--- config.mk ---
export PLATFORM = ihp-sg13g2
export DESIGN_NAME = multi_segment_clockgen
export DESIGN_NICKNAME = d
export VERILOG_FILES = /design/src/rtl/multi_segment_clockgen.sv
export SDC_FILE = /design/constraint.sdc
export NUM_CORES = 1
export LEC_CHECK = 0
export ABC_AREA = 1
export BUFFER_PORTS_ARGS = -buffer_cell sg13g2_buf_2
export CAP_MARGIN = 30
export CELL_PAD_IN_SITES_DETAIL_PLACEMENT = 1
export CELL_PAD_IN_SITES_GLOBAL_PLACEMENT = 2
export CORE_MARGIN = 20
export CORE_UTILIZATION = 41
export DETAILED_ROUTE_END_ITERATION = 8
export HOLD_SLACK_MARGIN = 0.03
export PLACE_DENSITY_LB_ADDON = 0.1
export SETUP_SLACK_MARGIN = 0.05
export SKIP_LAST_GASP = 1
export SYNTH_ARGS = -nofsm -noshare
export SYNTH_HDL_FRONTEND = slang
export SYNTH_SLANG_ARGS = --single-unit
--- constraint.sdc ---
create_clock -name refclk -period 16.9 [get_ports refclk]
set_clock_uncertainty 0.1 [all_clocks]
set_input_delay 0.845 -clock refclk [delete_from_list [all_inputs] [get_ports refclk]]
set_output_delay 0.845 -clock refclk [all_outputs]
set_load 0.02 [all_outputs]
--- src/rtl/multi_segment_clockgen.sv ---
`default_nettype none
// ============================================================================
// Module      : multi_segment_clockgen
// Description : Plays a stream of segment words as gated clock patterns.
//               A GEN segment drives on_counts high / off_counts low cycles,
//               repeated repeat_counts times, on the channels in ch_mask.
//               A segment with repeat_counts==0 is a WAIT: outputs idle
//               until a retrig_in rising edge or an on_counts-cycle timeout
//               (0 = no timeout). The next word is taken in the last cycle
//               of a segment, so back-to-back segments have no gap.
// Ports       : refclk, reset (sync, active-high)
//               start / abort            - single-cycle control pulses
//               retrig_in                - retrigger level (refclk domain)
//               seg_data/valid/ready     - FWFT segment source handshake
//               clk_out[NCH]             - generated clocks (registered)
//               busy, done, aborted      - run status (done/aborted sticky)
//               samples_generated, wait_samples, retrig_timeouts,
//               segs_accepted            - per-run statistics
// Revision    : 1.0 - initial release
// ============================================================================
module multi_segment_clockgen #(
  parameter int CW  = 48,
  parameter int RW  = 32,
  parameter int NCH = 4,
  parameter logic [NCH-1:0] INVERT = {NCH{1'b0}}
) (
  input  logic                    refclk,
  input  logic                    reset,
  input  logic                    start,
  input  logic                    abort,
  input  logic                    retrig_in,
  input  logic [2*CW+RW+NCH-1:0]  seg_data,
  input  logic                    seg_valid,
  output logic                    seg_ready,
  output logic [NCH-1:0]          clk_out,
  output logic                    busy,
  output logic                    done,
  output logic                    aborted,
  output logic [31:0]             samples_generated,
  output logic [31:0]             wait_samples,
  output logic [15:0]             retrig_timeouts,
  output logic [15:0]             segs_accepted
);

  localparam logic [CW:0]   PONE = 1;
  localparam logic [RW-1:0] RONE = 1;

  typedef enum logic [1:0] {
    IDLE = 2'd0,
    GEN  = 2'd1,
    WAIT = 2'd2
  } state_t;

  state_t         state, state_n;
  logic [CW-1:0]  on_cfg, on_n, off_cfg, off_n;
  logic [RW-1:0]  rep_cfg, rep_cfg_n, rep_cnt, rep_cnt_n;
  logic [NCH-1:0] mask, mask_n;
  // Position within the current period in GEN; elapsed cycles in WAIT.
  logic [CW:0]    pos, pos_n;
  logic           done_n, aborted_n;
  logic           clr_stats, inc_timeout;
  logic           retrig_q;

  // Incoming segment fields
  logic [CW-1:0]  in_on, in_off;
  logic [RW-1:0]  in_rep;
  logic [NCH-1:0] in_mask;
  assign {in_on, in_off, in_rep, in_mask} = seg_data;

  logic [CW:0] period_sum;
  logic        period_end, rep_last, seg_end;
  logic        retrig_rise, timeout, release_w, transfer, high_n;

  // One extra bit so on+off never overflows; a zero-length period is one low cycle.
  assign period_sum  = {1'b0, on_cfg} + {1'b0, off_cfg};
  assign period_end  = (period_sum == '0) ? 1'b1 : (pos == period_sum - PONE);
  assign rep_last    = ((rep_cnt + RONE) == rep_cfg);
  assign seg_end     = (state == GEN) && period_end && rep_last;
  assign retrig_rise = retrig_in && !retrig_q;
  assign timeout     = (on_cfg != '0) && ((pos + PONE) == {1'b0, on_cfg});
  assign release_w   = (state == WAIT) && (retrig_rise || timeout);

  // Abort (any state) and reset both withdraw the ready for this cycle.
  assign seg_ready = !reset && !abort &&
                     (((state == IDLE) && start) || seg_end || release_w);
  assign transfer  = seg_ready && seg_valid;
  assign busy      = (state != IDLE);

  always_comb begin
    state_n     = state;
    pos_n       = pos;
    rep_cnt_n   = rep_cnt;
    on_n        = on_cfg;
    off_n       = off_cfg;
    rep_cfg_n   = rep_cfg;
    mask_n      = mask;
    done_n      = done;
    aborted_n   = aborted;
    clr_stats   = 1'b0;
    inc_timeout = 1'b0;

    case (state)
      IDLE: begin
        if (start && !abort) begin
          if (seg_valid) begin
            clr_stats = 1'b1;
            done_n    = 1'b0;
            aborted_n = 1'b0;
          end else begin
            done_n = 1'b1;
          end
        end
      end
      GEN: begin
        if (abort) begin
          state_n   = IDLE;
          aborted_n = 1'b1;
        end else if (seg_end) begin
          if (!seg_valid) begin
            state_n = IDLE;
            done_n  = 1'b1;
          end
        end else if (period_end) begin
          pos_n     = '0;
          rep_cnt_n = rep_cnt + RONE;
        end else begin
          pos_n = pos + PONE;
        end
      end
      WAIT: begin
        if (abort) begin
          state_n   = IDLE;
          aborted_n = 1'b1;
        end else if (release_w) begin
          // A coincident trigger wins, so no timeout is recorded.
          inc_timeout = timeout && !retrig_rise;
          if (!seg_valid) begin
            state_n = IDLE;
            done_n  = 1'b1;
          end
        end else begin
          pos_n = pos + PONE;
        end
      end
      default: state_n = IDLE;
    endcase

    if (transfer) begin
      on_n      = in_on;
      off_n     = in_off;
      rep_cfg_n = in_rep;
      mask_n    = in_mask;
      pos_n     = '0;
      rep_cnt_n = '0;
      state_n   = (in_rep == '0) ? WAIT : GEN;
    end
  end

  // clk_out is registered from next-state values so the first high cycle
  // lands exactly one cycle after acceptance.
  assign high_n = (state_n == GEN) && (pos_n < {1'b0, on_n});

  always_ff @(posedge refclk) begin
    if (reset) begin
      state             <= IDLE;
      pos               <= '0;
      rep_cnt           <= '0;
      on_cfg            <= '0;
      off_cfg           <= '0;
      rep_cfg           <= '0;
      mask              <= '0;
      done              <= 1'b0;
      aborted           <= 1'b0;
      retrig_q          <= 1'b0;
      clk_out           <= INVERT;
      samples_generated <= '0;
      wait_samples      <= '0;
      retrig_timeouts   <= '0;
      segs_accepted     <= '0;
    end else begin
      state    <= state_n;
      pos      <= pos_n;
      rep_cnt  <= rep_cnt_n;
      on_cfg   <= on_n;
      off_cfg  <= off_n;
      rep_cfg  <= rep_cfg_n;
      mask     <= mask_n;
      done     <= done_n;
      aborted  <= aborted_n;
      retrig_q <= retrig_in;
      clk_out  <= ({NCH{high_n}} & mask_n) ^ INVERT;

      if (clr_stats) begin
        // The start cycle itself accepts the first segment.
        samples_generated <= '0;
        wait_samples      <= '0;
        retrig_timeouts   <= '0;
        segs_accepted     <= 16'd1;
      end else begin
        if (state == GEN)  samples_generated <= samples_generated + 32'd1;
        if (state == WAIT) wait_samples      <= wait_samples + 32'd1;
        if (inc_timeout && (retrig_timeouts != 16'hFFFF))
          retrig_timeouts <= retrig_timeouts + 16'd1;
        if (transfer && (segs_accepted != 16'hFFFF))
          segs_accepted <= segs_accepted + 16'd1;
      end
    end
  end

endmodule
`default_nettype wire

==> impl_metrics.env, run 1 <==
export IMPL_status="complete, no violations"
export IMPL_ios=242
export IMPL_areaGrowthSynthToFinish_pct=9.90
export IMPL_drc=0
export IMPL_drv_fanout=0
export IMPL_power_density_mw_per_mm2=38.7
export IMPL_netlist_area_leader_share_pct=35.8
export IMPL_path_clk_slew_ns=0.03
export IMPL_hp_start="rep_cfg[15]$_SDFFE_PP0P_"
export IMPL_fin_ws_ns=8.57
export IMPL_start_util_pct=41.6
export IMPL_layout_common_cells="nand2_1, inv_1, nor2_1"
export IMPL_period_minus_slack_ns=8.33
export IMPL_clk_root_buffer_cell="buf_16"
export IMPL_cp_slowest_cell="nand3_1"
export IMPL_numCtsBuffers=49
export IMPL_cts_resized=0
export IMPL_syn_inst=3440
export IMPL_final_nets=4101
export IMPL_dp_hpwl_mm=87.1
export IMPL_layout_commonest_cell="nand2_1"
export IMPL_cpMostUsedCell="nand2_2"
export IMPL_fmax_ghz=0.120
export IMPL_num_rows=85
export IMPL_hold_viol_final=0
export IMPL_num_vias=22200
export IMPL_slew_headroom_pct=82.6
export IMPL_drt_wl_total_mm=105
export IMPL_finalSetupViolCount=0
export IMPL_grt_max_degree=9
export IMPL_io_buffers=241
export IMPL_crit_arrival_ns=8.39
export IMPL_r2r_start="on_cfg[3]$_SDFF_PP0_"
export IMPL_fp_dieW_um=366
export IMPL_muxShareOfSynthArea_pct=0.167
export IMPL_clk_path_buf_depth=3
export IMPL_ys_warnings_count=1
export IMPL_grtUsageTotal_pct=10.1
export IMPL_rsz0062_at_grt="false"
export IMPL_final_max_slew_viol_count=0
export IMPL_setup_tns_final_ns=0
export IMPL_critPathCaptureType="flip-flop"
export IMPL_syn_area_mm2=0.0435
export IMPL_cap_violations=0
export IMPL_avgViaCountPerCell=5.60
export IMPL_setup_worst_path_start="on_cfg[3]$_SDFF_PP0_"
export IMPL_antenna_left=0
export IMPL_path_class="flip-flop to flip-flop"
export IMPL_p_leak_nw=3350
export IMPL_synthTopCellsByArea="dfrbpq_1, nand2_1, nor2_1"
export IMPL_wl_per_cell_um=26.4
export IMPL_postLayoutCoreUtil_pct=45.7
export IMPL_synth_comb_area_leader="simple AND/OR/NAND/NOR gates"
export IMPL_synth_distinct_cells=40
export IMPL_cts_hold_buf=0
export IMPL_overflow=0
export IMPL_cts_tree="done"
export IMPL_dieArea_mm2=0.134
export IMPL_drtIter0Drc=1082
export IMPL_ys_flop_type="dfrbpq_1"
export IMPL_synth_xor_area_share_pct=6.21
export IMPL_hold_class="flip-flop to flip-flop"
export IMPL_antennaDiodeCount=0
export IMPL_cp_max_fo=8
export IMPL_cts_setup_buffers=0
export IMPL_pre_cts_slack_ns=8.51
export IMPL_vdd_drop_max_v=0.00132
export IMPL_antenna_found_initial=0
export IMPL_critPathRequiredTime_ns=16.96
export IMPL_cts_sinks=318
export IMPL_first_pass_iters=4
export IMPL_slowest_delay_ns=0.38
export IMPL_design_core_area_mm2=0.105
export IMPL_grt_pass1_wl_mm=161
export IMPL_synthSimpleGateAreaFrac_pct=31.0
export IMPL_grt_pass1_vias=23718
export IMPL_synth_compound_area_share_pct=12.3
export IMPL_ys_ff_latch=318
export IMPL_worstMarginPinSlew_ns=0.435
export IMPL_clkLatencyLatePin_ns=0.29
export IMPL_worstSetupStartpointType="flip-flop"
export IMPL_tap_cells=0
export IMPL_yosysTopAreaCell="dfrbpq_1"
export IMPL_drive_gt1_share_pct=11.6
export IMPL_period_share_pct=49.3
export IMPL_htreeDepth=3
export IMPL_ys_seq_area_share_pct=35.8
export IMPL_globalplace_congestion=0.545
export IMPL_die_height_um=366
export IMPL_syn_area_per_cell_um2=12.6
-- worst max-delay path: cells and delay by family, from the launching register on --
kind	cells	cell delay [ns]
and+or+nand+nor	56	6.43
buffers and inverters	8	1.07
AOI/OAI and AO/OA	1	0.14
muxes	1	0.20
DFF	1	0.26
-- sequential cells by signal, summed over array words and instances (netlist names) --
| signal | count |
|---|---|
| aborted | 1 |
| clk_out | 4 |
| done | 1 |
| mask | 4 |
| off_cfg | 48 |
| on_cfg | 48 |
| pos | 49 |
| rep_cfg | 32 |
| rep_cnt | 32 |
| retrig_q | 1 |
| retrig_timeouts | 16 |
| samples_generated | 32 |
| segs_accepted | 16 |
| state | 2 |
| wait_samples | 32 |
-- logic make-up (layout without fill, tap and decap cells) --
logic type,after synthesis,count (layout)
buffers and inverters,733,938
and+or+nand+nor,1635,1635
AOI/OAI and AO/OA,563,563
muxes,4,4
DFF,318,318
other,1,318
xor gates and xnor gates,186,186
-- layout make-up --
type / instances / area, µm²
Fill cell: 7903 / 56700
Multi-Input combinational cell: 2388 / 21600
Sequential cell: 318 / 15600
Timing Repair Buffer: 392 / 3280
Inverter: 496 / 2800
Tie cell: 318 / 2310
Clock buffer: 49 / 2220
Clock inverter: 1 / 7.26
-- metal layers --
layer	global-route usage, %	share of wire (%)	wire, µm	up-vias
Metal1	-	-	-	11839
Metal2	25.0	54	56800	10029
Metal3	16.1	43	45400	330
Metal4	0.0570	2.2	2290	2
Metal5	0	0.011	11	-
-- where the power goes --
group | total (mW) | internal (mW) | switching [mW]
clock network | 0.666 | 0.422 | 0.241
registers | 1.04 | 1.03 | 0.00789
logic | 0.144 | 0.0504 | 0.0932
total | 1.85 | 1.51 | 0.342
-- per-stage QoR --
step / total power [mW] / hold slack, ns / instance area, µm² / instances
2_1_floorplan: 1.16 / 0.169 / 45800 / 3757
3_3_place_gp: 1.19 / 0.189 / 45600 / 3912
3_5_place_dp: 1.19 / 0.193 / 45600 / 3912
4_1_cts: 1.86 / 0.200 / 47800 / 3962
5_1_grt: 1.91 / 0.214 / 47800 / 3962
6_report: 1.85 / 0.196 / 47800 / 3962
-- cell usage after synthesis, types with 86 or more instances --
| library cell | n |
|---|---|
| nor2_1 | 359 |
| nor3_1 | 117 |
| inv_1 | 473 |
| xnor2_1 | 149 |
| nand2_1 | 689 |
| nand3_1 | 117 |
| dfrbpq_1 | 318 |
| o21ai_1 | 234 |
| a22oi_1 | 107 |
| nand2_2 | 86 |
| a21oi_1 | 209 |
| buf_1 | 116 |
-- path summary, 6_finish.rpt --
check	to	slack, ns	cells after the start
worst min register to register	rep_cfg[15]$_SDFFE_PP0P_	0.20	2
worst min-delay path	rep_cfg[15]$_SDFFE_PP0P_	0.20	2
worst max-delay path	clk_out[1]$_SDFF_PP0_	8.57	66
worst max register to register	clk_out[1]$_SDFF_PP0_	8.57	66
No activity file was read; power rests on OpenSTA's default activity.
==> run 2, diff against run 1 <==
Settings changed: CORE_UTILIZATION 41 to 34.
Clock period 16.9 ns to 7.2 ns, I/O delays scaled along.
==> run 2 against run 1 <==
Worst hold slack got worse by 0.026 ns. Worst setup slack got worse by 8.3 ns. Wire length up 8.2%. Sequential power rose by 140%. Clock power grew 140%. Maximum frequency up 21%. Register-to-register slack got worse by 8.3 ns. Count of clock-buffer cells in the layout is the same. Critical path type unchanged.
==> impl_metrics.env, run 2 (same netlist as run 1, synthesis figures left out) <==
export IMPL_grt_max_degree=9
export IMPL_globalplace_congestion=0.525
export IMPL_cts_sinks=318
export IMPL_slowest_delay_ns=0.24
export IMPL_tap_cells=0
export IMPL_final_max_slew_viol_count=0
export IMPL_hold_viol_final=0
export IMPL_grtUsageTotal_pct=8.97
export IMPL_path_class="flip-flop to flip-flop"
export IMPL_path_clk_slew_ns=0.03
export IMPL_slew_headroom_pct=83.3
export IMPL_vdd_drop_max_v=0.00214
export IMPL_grt_pass1_vias=24510
export IMPL_pre_cts_slack_ns=-0.273
export IMPL_clk_root_buffer_cell="buf_16"
export IMPL_finalSetupViolCount=0
export IMPL_areaGrowthSynthToFinish_pct=17.0
export IMPL_worstSetupStartpointType="flip-flop"
export IMPL_metal3_wirelength_mm=49.4
export IMPL_num_vias=23199
export IMPL_cp_slowest_cell="nor4_2"
export IMPL_drc=0
export IMPL_antenna_found_initial=0
export IMPL_worstMarginPinSlew_ns=0.418
export IMPL_cpMostUsedCell="nand2_2"
export IMPL_layout_common_cells="nand2_1, inv_1, buf_1"
export IMPL_drv_fanout=0
export IMPL_clk_path_buf_depth=3
export IMPL_first_pass_iters=5
export IMPL_drive_gt1_share_pct=13.0
export IMPL_maxUsedRoutingLayer="Metal5"
export IMPL_cp_max_fo=8
export IMPL_p_leak_nw=4450
export IMPL_layout_commonest_cell="nand2_1"
export IMPL_critPathRequiredTime_ns=7.27
export IMPL_cap_violations=0
export IMPL_dp_hpwl_mm=93.1
export IMPL_drtIter0Drc=849
export IMPL_fmax_ghz=0.145
export IMPL_dieArea_mm2=0.158
export IMPL_finalNonFillerCells=4295
export IMPL_grt_pass1_wl_mm=169
export IMPL_largest_reg_flops=49
export IMPL_fp_dieW_um=398
export IMPL_cts_tree="done"
export IMPL_die_height_um=398
export IMPL_fin_ws_ns=0.312
export IMPL_start_util_pct=34.7
export IMPL_drt_wl_total_mm=113
export IMPL_period_minus_slack_ns=6.89
export IMPL_wl_metal2_mm=61.9
export IMPL_status="complete, no violations"
export IMPL_hold_class="input pin to flip-flop"
export IMPL_overflow=0
export IMPL_ios=242
export IMPL_rsz0062_at_grt="true"
export IMPL_io_buffers=241
export IMPL_power_density_mw_per_mm2=86.5
export IMPL_numCtsBuffers=49
export IMPL_largest_register="pos"
export IMPL_dp_cells=4108
export IMPL_num_rows=93
export IMPL_design_core_area_mm2=0.126
export IMPL_top_regs="pos x49, off_cfg x48, on_cfg x48"
export IMPL_wl_per_cell_um=26.3
export IMPL_period_share_pct=95.7
export IMPL_antennaDiodeCount=0
export IMPL_wl_metal4_mm=1.79
export IMPL_htreeDepth=3
export IMPL_critPathCaptureType="flip-flop"
export IMPL_antenna_left=0
export IMPL_avgViaCountPerCell=5.40
export IMPL_clkLatencyLatePin_ns=0.28
export IMPL_final_nets=4434
export IMPL_crit_arrival_ns=6.95
run 2: per-stage QoR:
stage / power (mW) / hold WS, ns / setup TNS (ns) / instance area (µm²) / util [%]
final: 4.40 / 0.171 / 0 / 50900 / 40.5
after CTS: 4.42 / 0.111 / 0 / 49600 / 39.5
after floorplan: 2.72 / 0.169 / 0 / 45800 / -
after detailed placement: 2.83 / 0.191 / -1.08 / 47300 / 37.7
after global placement: 2.82 / 0.189 / -0.764 / 47300 / 37.7
after global routing: 4.55 / 0.120 / -1.56 / 50900 / 40.5
run 2: worst paths after layout:
kind	from	to	slack (ns)	cells past startpoint
setup reg to reg	pos[0]$_SDFF_PP0_	clk_out[3]$_SDFF_PP0_	0.31	58
hold / removal	retrig_in	retrig_q$_SDFF_PP0_	0.17	2
hold reg to reg	rep_cfg[25]$_SDFFE_PP0P_	rep_cfg[25]$_SDFFE_PP0P_	0.20	2
setup / recovery	pos[0]$_SDFF_PP0_	clk_out[3]$_SDFF_PP0_	0.31	58
run 2: critical path, delay by kind of cell, from the launching register on:
kind / cells / cell delay, ns
simple gates: 48 / 5.44
compound gates: 2 / 0.24
flops: 1 / 0.20
xor+xnor: 2 / 0.26
buf+inv: 6 / 0.53
run 2: what timing repair did:
| action | CTS | global route |
|---|---|---|
| pin swaps | 5 | 70 |
| hold buffers | 0 | 0 |
| setup endpoints to repair | 5 | 116 |
| setup buffers | 7 | 131 |
| endpoints found under the hold margin | 0 | 0 |
| resized for setup | 4 | 62 |
run 2: routing by layer:
| layer | vias up | track usage, % |
|---|---|---|
| Metal1 | 12503 | - |
| Metal5 | - | 0 |
| Metal3 | 256 | 14.5 |
| Metal2 | 10438 | 22.1 |
| Metal4 | 2 | 0.0211 |
run 2: power by group:
group	switching [mW]	internal, mW	total, mW
logic	0.235	0.148	0.384
clock network	0.576	0.992	1.57
registers	0.0188	2.43	2.45
total	0.830	3.57	4.40
run 2: final cells by class:
class / count / area (µm²)
inverters: 496 / 2800
fillers: 9615 / 74600
multi-input cells: 2388 / 21800
clock buffers: 49 / 2220
flip-flops and latches: 318 / 15600
tie cells: 318 / 2310
clock inverters: 1 / 7.26
repair buffers: 725 / 6190
